===== src/rtl/lz_matcher.sv =====
// Greedy nibble LZ matcher: 512-nibble history, emits literal / length / distance tokens.
// Optional feature macro LZ_MATCHER_STATS_EN adds saturating literal and match token counters.
module lz_matcher #(
    parameter int MAX_LEN   = 256,
    parameter int MIN_MATCH = 6
) (
    input  logic        clk,
    input  logic        rst_n,
    input  logic        en,
    input  logic        data_in_vld,
    input  logic [3:0]  data_in,
    input  logic        data_in_last,
    output logic        data_in_rdy,
    output logic        data_out_vld,
    input  logic        data_out_rdy,
    output logic [4:0]  data_out,
    output logic [5:0]  ext_bits,
    output logic        data_out_last
`ifdef LZ_MATCHER_STATS_EN
    ,
    output logic [15:0] stat_lit,
    output logic [15:0] stat_match
`endif
);

    localparam logic [8:0] MAX_LEN_M1 = 9'(MAX_LEN - 1);
    localparam logic [8:0] MIN_M      = 9'(MIN_MATCH);

    typedef enum logic [2:0] {
        S_IDLE, S_CAND, S_EMIT_LIT, S_MATCH, S_EMIT_LEN, S_EMIT_DIST, S_EMIT_TAIL
    } state_t;

    state_t      r_state, w_next, w_after, w_end_state;

    logic [3:0]  r_hist [512];
    logic [8:0]  r_pos;
    logic [8:0]  r_lp_pos [16];
    logic [15:0] r_lp_vld;

    logic [3:0]  r_h;
    logic [8:0]  r_p, r_cand;
    logic        r_cand_vld, r_held_last, r_has_held, r_match_last;
    logic [8:0]  r_len, r_src, r_mstart, r_dist, r_tail_idx;

    logic        r_out_vld, r_out_last;
    logic [4:0]  r_out_data;
    logic [5:0]  r_out_ext;

    logic        w_accept, w_out_free, w_hit, w_match_end, w_start, w_last_hs, w_tail_final;
    logic [8:0]  w_dist, w_len_fin, w_tail_addr;
    logic        w_load, w_tok_last;
    logic [4:0]  w_tok;
    logic [5:0]  w_ext;

    // {code, ext}: largest length code whose offset does not exceed v
    function automatic logic [10:0] enc_len(input logic [8:0] v);
        logic [4:0] code;
        logic [8:0] off, diff;
        if      (v >= 9'd130) begin code = 5'd28; off = 9'd130; end
        else if (v >= 9'd64)  begin code = 5'd27; off = 9'd64;  end
        else if (v >= 9'd50)  begin code = 5'd26; off = 9'd50;  end
        else if (v >= 9'd34)  begin code = 5'd25; off = 9'd34;  end
        else if (v >= 9'd26)  begin code = 5'd24; off = 9'd26;  end
        else if (v >= 9'd22)  begin code = 5'd23; off = 9'd22;  end
        else if (v >= 9'd18)  begin code = 5'd22; off = 9'd18;  end
        else if (v >= 9'd14)  begin code = 5'd21; off = 9'd14;  end
        else if (v >= 9'd12)  begin code = 5'd20; off = 9'd12;  end
        else if (v >= 9'd10)  begin code = 5'd19; off = 9'd10;  end
        else if (v >= 9'd8)   begin code = 5'd18; off = 9'd8;   end
        else                  begin code = 5'd17; off = 9'd6;   end
        diff = v - off;
        return {code, diff[6:1]};
    endfunction

    function automatic logic [10:0] enc_dist(input logic [8:0] v);
        logic [4:0] code;
        logic [8:0] off, diff;
        if      (v >= 9'd450) begin code = 5'd15; off = 9'd450; end
        else if (v >= 9'd386) begin code = 5'd14; off = 9'd386; end
        else if (v >= 9'd322) begin code = 5'd13; off = 9'd322; end
        else if (v >= 9'd258) begin code = 5'd12; off = 9'd258; end
        else if (v >= 9'd194) begin code = 5'd11; off = 9'd194; end
        else if (v >= 9'd130) begin code = 5'd10; off = 9'd130; end
        else if (v >= 9'd66)  begin code = 5'd9;  off = 9'd66;  end
        else if (v >= 9'd34)  begin code = 5'd8;  off = 9'd34;  end
        else if (v >= 9'd26)  begin code = 5'd7;  off = 9'd26;  end
        else if (v >= 9'd18)  begin code = 5'd6;  off = 9'd18;  end
        else if (v >= 9'd14)  begin code = 5'd5;  off = 9'd14;  end
        else if (v >= 9'd10)  begin code = 5'd4;  off = 9'd10;  end
        else if (v >= 9'd8)   begin code = 5'd3;  off = 9'd8;   end
        else if (v >= 9'd6)   begin code = 5'd2;  off = 9'd6;   end
        else if (v >= 9'd4)   begin code = 5'd1;  off = 9'd4;   end
        else                  begin code = 5'd0;  off = 9'd2;   end
        diff = v - off;
        return {code, diff[6:1]};
    endfunction

    // A pending final token holds off the next stream until its handshake resets pos/last_pos.
    assign data_in_rdy  = en && ((r_state == S_IDLE && !(r_out_vld && r_out_last)) || r_state == S_MATCH);
    assign w_accept     = data_in_vld && data_in_rdy;
    assign w_out_free   = !r_out_vld || data_out_rdy;
    assign w_last_hs    = r_out_vld && data_out_rdy && r_out_last;
    assign w_hit        = (data_in == r_hist[r_src]);
    assign w_len_fin    = r_len + {8'd0, w_hit};
    assign w_match_end  = w_accept && (!w_hit || data_in_last || r_len == MAX_LEN_M1);
    assign w_dist       = r_p - r_cand;
    assign w_start      = r_cand_vld && !w_dist[0] && (w_dist != 9'd0);
    assign w_tail_addr  = r_mstart + r_tail_idx;
    assign w_tail_final = (r_tail_idx + 9'd1 == r_len);
    assign w_after      = r_has_held ? S_CAND : S_IDLE;
    assign w_end_state  = (w_len_fin >= MIN_M) ? S_EMIT_LEN : S_EMIT_TAIL;

    always_ff @(posedge clk or negedge rst_n) begin
        if (!rst_n)   r_state <= S_IDLE;
        else if (!en) r_state <= S_IDLE;
        else          r_state <= w_next;
    end

    // NOTE: every signal written here gets a default first so no latch is inferred.
    always_comb begin
        w_next     = r_state;
        w_load     = 1'b0;
        w_tok      = '0;
        w_ext      = '0;
        w_tok_last = 1'b0;
        unique case (r_state)
            S_IDLE: if (w_accept) w_next = data_in_last ? S_EMIT_LIT : S_CAND;
            S_CAND: w_next = (!r_held_last && w_start) ? S_MATCH : S_EMIT_LIT;
            S_EMIT_LIT: if (w_out_free) begin
                w_load     = 1'b1;
                w_tok      = {1'b0, r_h};
                w_tok_last = r_held_last;
                w_next     = S_IDLE;
            end
            S_MATCH: if (w_match_end) w_next = w_end_state;
            S_EMIT_LEN: if (w_out_free) begin
                w_load         = 1'b1;
                {w_tok, w_ext} = enc_len({r_len[8:1], 1'b0});
                w_next         = S_EMIT_DIST;
            end
            S_EMIT_DIST: if (w_out_free) begin
                w_load         = 1'b1;
                {w_tok, w_ext} = enc_dist(r_dist);
                w_tok_last     = r_match_last && !r_len[0];
                w_next         = r_len[0] ? S_EMIT_TAIL : w_after;
            end
            S_EMIT_TAIL: if (w_out_free) begin
                w_load     = 1'b1;
                w_tok      = {1'b0, r_hist[w_tail_addr]};
                w_tok_last = r_match_last && w_tail_final;
                w_next     = w_tail_final ? w_after : S_EMIT_TAIL;
            end
            default: w_next = S_IDLE;
        endcase
    end

    // NOTE: sequential state uses non-blocking assignments so every register samples pre-edge values.
    always_ff @(posedge clk or negedge rst_n) begin
        if (!rst_n) begin
            r_pos      <= '0;
            r_lp_vld   <= '0;
            r_out_vld  <= 1'b0;
            r_out_data <= '0;
            r_out_ext  <= '0;
            r_out_last <= 1'b0;
        end else if (!en) begin
            r_pos      <= '0;
            r_lp_vld   <= '0;
            r_out_vld  <= 1'b0;
            r_out_data <= '0;
            r_out_ext  <= '0;
            r_out_last <= 1'b0;
        end else begin
            if (w_accept) begin
                r_pos <= r_pos + 9'd1;
                for (int i = 0; i < 16; i++)
                    if (r_lp_vld[i] && r_lp_pos[i] == r_pos) r_lp_vld[i] <= 1'b0;
                r_lp_vld[data_in] <= 1'b1;
            end
            if (w_last_hs) begin
                r_pos    <= '0;
                r_lp_vld <= '0;
            end
            if (w_load) begin
                r_out_vld  <= 1'b1;
                r_out_data <= w_tok;
                r_out_ext  <= w_ext;
                r_out_last <= w_tok_last;
            end else if (data_out_rdy) begin
                r_out_vld  <= 1'b0;
            end
        end
    end

    // NOTE: history and match datapath carry no reset; each is written before it is read.
    always_ff @(posedge clk) begin
        if (w_accept) begin
            r_hist[r_pos]     <= data_in;
            r_lp_pos[data_in] <= r_pos;
        end
        if (w_accept && (r_state == S_IDLE || !w_hit)) begin
            r_h         <= data_in;
            r_p         <= r_pos;
            r_cand      <= r_lp_pos[data_in];
            r_cand_vld  <= r_lp_vld[data_in];
            r_held_last <= data_in_last;
        end
        if (r_state == S_CAND) begin
            r_mstart <= r_p;
            r_dist   <= w_dist;
            r_len    <= 9'd1;
            r_src    <= r_cand + 9'd1;
        end
        if (r_state == S_MATCH && w_accept && w_hit) begin
            r_len <= w_len_fin;
            r_src <= r_src + 9'd1;
        end
        if (r_state == S_MATCH && w_match_end) begin
            r_match_last <= w_hit && data_in_last;
            r_has_held   <= !w_hit;
            r_tail_idx   <= (w_len_fin >= MIN_M) ? w_len_fin - 9'd1 : 9'd0;
        end
        if (r_state == S_EMIT_TAIL && w_out_free) r_tail_idx <= r_tail_idx + 9'd1;
    end

    assign data_out_vld  = r_out_vld;
    assign data_out      = r_out_data;
    assign ext_bits      = r_out_ext;
    assign data_out_last = r_out_last;

`ifdef LZ_MATCHER_STATS_EN
    logic        r_out_is_lit, r_out_is_len;
    logic [15:0] r_stat_lit, r_stat_match;

    always_ff @(posedge clk or negedge rst_n) begin
        if (!rst_n) begin
            r_out_is_lit <= 1'b0;
            r_out_is_len <= 1'b0;
            r_stat_lit   <= '0;
            r_stat_match <= '0;
        end else if (!en) begin
            r_out_is_lit <= 1'b0;
            r_out_is_len <= 1'b0;
            r_stat_lit   <= '0;
            r_stat_match <= '0;
        end else begin
            if (w_load) begin
                r_out_is_lit <= (r_state == S_EMIT_LIT) || (r_state == S_EMIT_TAIL);
                r_out_is_len <= (r_state == S_EMIT_LEN);
            end
            if (r_out_vld && data_out_rdy) begin
                if (r_out_is_lit && r_stat_lit != 16'hFFFF)   r_stat_lit   <= r_stat_lit + 16'd1;
                if (r_out_is_len && r_stat_match != 16'hFFFF) r_stat_match <= r_stat_match + 16'd1;
            end
        end
    end

    assign stat_lit   = r_stat_lit;
    assign stat_match = r_stat_match;
`endif

endmodule


===== config.mk =====
export PLATFORM = asap7
export DESIGN_NAME = lz_matcher
export DESIGN_NICKNAME = d
export VERILOG_FILES = /design/src/rtl/lz_matcher.sv
export SDC_FILE = /design/constraint.sdc
export NUM_CORES = 2
export LEC_CHECK = 0
export BUFFER_PORTS_ARGS = -buffer_cell BUFx2_ASAP7_75t_R
export CELL_PAD_IN_SITES_DETAIL_PLACEMENT = 1
export CELL_PAD_IN_SITES_GLOBAL_PLACEMENT = 2
export CORE_ASPECT_RATIO = 0.75
export CORE_MARGIN = 2
export CORE_UTILIZATION = 38
export CORNER = TC
export DETAILED_ROUTE_END_ITERATION = 8
export GPL_TIMING_DRIVEN = 0
export PLACE_DENSITY = 0.85
export RECOVER_POWER = 25
export SYNTH_ARGS = -nofsm -noshare
export SYNTH_HDL_FRONTEND = slang
export SYNTH_SLANG_ARGS = --single-unit

===== constraint.sdc =====
# times in ps, capacitances in fF
create_clock -name clk -period 540 [get_ports clk]
set_input_delay 108 -clock clk [delete_from_list [all_inputs] [get_ports clk]]
set_output_delay 108 -clock clk [all_outputs]
set_load 5 [all_outputs]

==> flow_summary.ini <==
[synthesis]
netlist_area_um2 = 2010
ys_top_cells_by_area = DFFHQNx1, AO21x1, NOR2x1
synth_common_cells = AO21x1, DFFHQNx1, NOR2x1
ys.flop_type = DFFHQNx1
ys_types = 52
yosysMostFrequentCell = AO21x1
avgSynthCellArea_um2 = 0.118
synth_seq_cells = 2312
yosysTopAreaCellShare = 0.329
async_flop_share = 0.0177
syn_inst = 17069
synth_seq_area_share = 0.337
yosys.area.top_type = DFFHQNx1
yosysWarnings = 1

[clock_network]
cts.clk_slew.worst_paths_ps = 18
htreeDepth = 3
cts_buffers = 122
clkLatencyLatePin_ps = 168
cts_tree = built
cts-root-buf = BUFx16f
clk_path_buf_depth = 4
cts.sinks = 2312

[drt]
routedWlPerCell_um = 8.46
viasPerCell = 12.3
dr.pass1.iters = 9
via_count = 226265
drt-total-wl_mm = 156
drt-initial-drc-count = 10500
antenna_left = 0
drc_errors = 0

[pwr]
comb_power_share = 0.753
p_leak_nw = 2150
switching_share = 0.596
pwr-share-seq = 0.134
ir_drop_mv = 21.6
power_frac_clock = 0.113
power.switching_mw = 25.7
p_total_mw = 43.1
powerDensity_nw_per_um2 = 19800
p_int_mw = 17.4

[placement]
port_buffers = 19
hpwl_mm = 109
gp_congestion = 0.961
dpl_cell_area_um2 = 2040

[floorplanning]
io_pins = 24
die_w_um = 88.0
core_area_um2 = 5260
die-area_um2 = 5890
start_util = 0.382
fp.dieH_um = 67.0
row_count = 232

[cells_and_area]
final_nets = 17496
diodes = 0
layout-drive-gt1-share = 0.301
fillers = 32597
postLayoutCellArea_um2 = 2180
area_growth_pct = 8.50

[critical_path]
slowest_delay_ps = 89
cp-start-kind = flop
path_buf_inv = 3
critical_path_class = flop to flop
worstPathCellList = BUFx2, BUFx2, AND2x2, INVx1, AO21x1, AND3x1, OAI22x1, OA21x2, OAI21x1, NAND2x1, OR2x6, OR5x1, AND2x2, AO21x2, AND2x4, AO222x2
cpMaxStageDelayCell = BUFx2
critPathTopFamily = simple AND/OR/NAND/NOR gates
worst_ep_arrival_time_ps = 1011
cp_max_fo = 10
required_ps = 681
worstSetupEndpointType = flop

[timing]
relSlewSlack = 0.125
clock_skew_ps = 28.5
rsz0062_at_grt = yes
final-setup-viol-count = 1249
fmax_mhz = 1150
hold_viol_final = 0
fin_crit_sh = 1.61
setup_slack_ps = -330
fin_crit_ps = 870
slew_violations = 0
tightest_slew_ps = 280
hold_ws_ps = 26.0

[min_path]
hp-class = input port to flop

[global_route]
grt_pass1_vias = 160025
grt_max_degree = 29
gr-total-overflow = 0
gr-usage-all-layers = 0.296
grt_first_pass_wirelength_mm = 181

[job]
maxCapViolCount = 0

[status]
violations = setup timing
outcome = complete, but fails checks
registers in the layout (all words and copies together), names as in the netlist, 8 cells and up, named ones only:
register / flops
r_hist: 2048
r_dist: 8
r_cand: 9
r_tail_idx: 9
r_mstart: 9
r_lp_vld: 16
r_p: 9
r_pos: 9
r_src: 9
r_len: 9
r_lp_pos: 144
power by group through the flow:
| stage | clock network [mW] | registers [mW] | logic [mW] |
|---|---|---|---|
| 3_5_place_dp | 0 | 5.96 | 25.6 |
| 5_1_grt | 4.90 | 5.78 | 28.7 |
| 6_report | 4.86 | 5.78 | 32.5 |
| 2_1_floorplan | 0 | 5.89 | 13.5 |
| 4_1_cts | 4.75 | 5.78 | 26.6 |
| 3_3_place_gp | 0 | 5.95 | 25.5 |
worst paths after layout:
kind / startpoint / endpoint / slack [ps] / cells past startpoint
setup / recovery: flop / r_tail_idx[3] / -330 / 16
hold / removal: en / data_out[4] / 26 / 4
setup reg to reg: flop / r_tail_idx[3] / -330 / 16
hold reg to reg: ext_bits[0] / ext_bits[0] / 57 / 1
max in group asynchronous: rst_n / r_pos[0] / 458 / 5
min in group asynchronous: rst_n / data_out_vld / 28 / 5
final cells by class:
class,count,area [um^2],area share
Multi-Input combinational cell,12305,1170,0.539
Sequential cell,2312,678,0.311
Buffer,1601,167,0.0766
Clock buffer,176,65.2,0.0299
Inverter,849,37.6,0.0173
Timing Repair Buffer,238,24.5,0.0112
Tap cell,815,23.8,0.0109
Clock inverter,50,8.59,0.00394
Tie cell,41,1.79,0.000822
Timing Repair inverter,1,0.0583,0.0000267
cells in the final DEF (no fill, tap or decap), types with 19 or more instances in the layout:
cell type	netlist	layout
DFFASRHQNx1	41	41
INVx3	0	20
OR2x2	253	252
DFFHQNx1	2271	2269
BUFx12f	9	141
BUFx24	0	130
AOI211x1	174	174
OAI21x1	133	133
BUFx3	116	393
AOI21x1	198	198
AO33x2	27	27
AO221x1	76	75
AO21x1	3869	3865
NOR2x1	2111	2109
OR4x1	138	137
NAND2x1	1520	1512
XOR2x2	53	53
OR3x1	270	266
BUFx6f	20	190
OA21x2	387	387
AND3x1	439	437
BUFx2	1441	914
TIEHIx1	1	41
AND2x2	1201	1191
AND4x1	58	55
OA33x2	19	19
INVx1	846	836
BUFx4f	16	175
XNOR2x2	122	122
AO32x1	60	58
OA211x2	1081	1081
BUFx10	0	41
metal layers:
| metal | wire length, um | global-route usage | vias up |
|---|---|---|---|
| M4 | 37800 | 0.326 | 14094 |
| M7 | 2450 | 0.0269 | - |
| M2 | 36200 | 0.489 | 111117 |
| M6 | 13500 | 0.156 | 1194 |
| M3 | 47100 | 0.392 | 34908 |
| M5 | 18600 | 0.198 | 6367 |
| M1 | - | - | 58585 |
stage by stage:
stage / utilization / cells / worst slack, ps / TNS (ps)
2_1_floorplan: - / 17109 / -58.2 / -1639
3_3_place_gp: 0.388 / 17943 / -530 / -38774
3_5_place_dp: 0.388 / 17946 / -428 / -39367
4_1_cts: 0.409 / 18282 / -244 / -18513
5_1_grt: 0.415 / 18388 / -261 / -48663
6_report: 0.415 / 18388 / -330 / -51451
cells by family (layout without fill, tap and decap cells):
kind of cell / count (synthesis) / count (layout) / share of synthesized area
AOI/OAI and AO/OA: 6090 / 6090 / 0.303
and+or+nand+nor: 6020 / 6020 / 0.264
buffers and inverters: 2451 / 2915 / 0.0794
DFF: 2312 / 2312 / 0.337
xor gates and xnor gates: 177 / 177 / 0.0141
adders and majority gates: 18 / 18 / 0.00172
other: 1 / 41 / 0.0000218
worst reg2reg max path: stages (launching register included):
cell	delay, ps
DFFHQNx1	73
BUFx2	63
BUFx2	107
AND2x2	91
INVx1	67
AO21x1	52
AND3x1	52
OAI22x1	46
OA21x2	42
OAI21x1	20
NAND2x1	24
OR2x6	37
OR5x1	53
AND2x2	23
AO21x2	32
AND2x4	25
AO222x2	41
what timing repair did:
item / 4_1_cts / 5_1_grt
setup endpoints to repair: 983 / 1060
hold buffers: 13 / 0
resized for setup: 1030 / 791
setup buffers: 92 / 103
cloned: 5 / 4
hold endpoints to repair: 55 / 0
pin swaps: 39 / 70
Note: power is estimated with default switching activity, not from simulation.
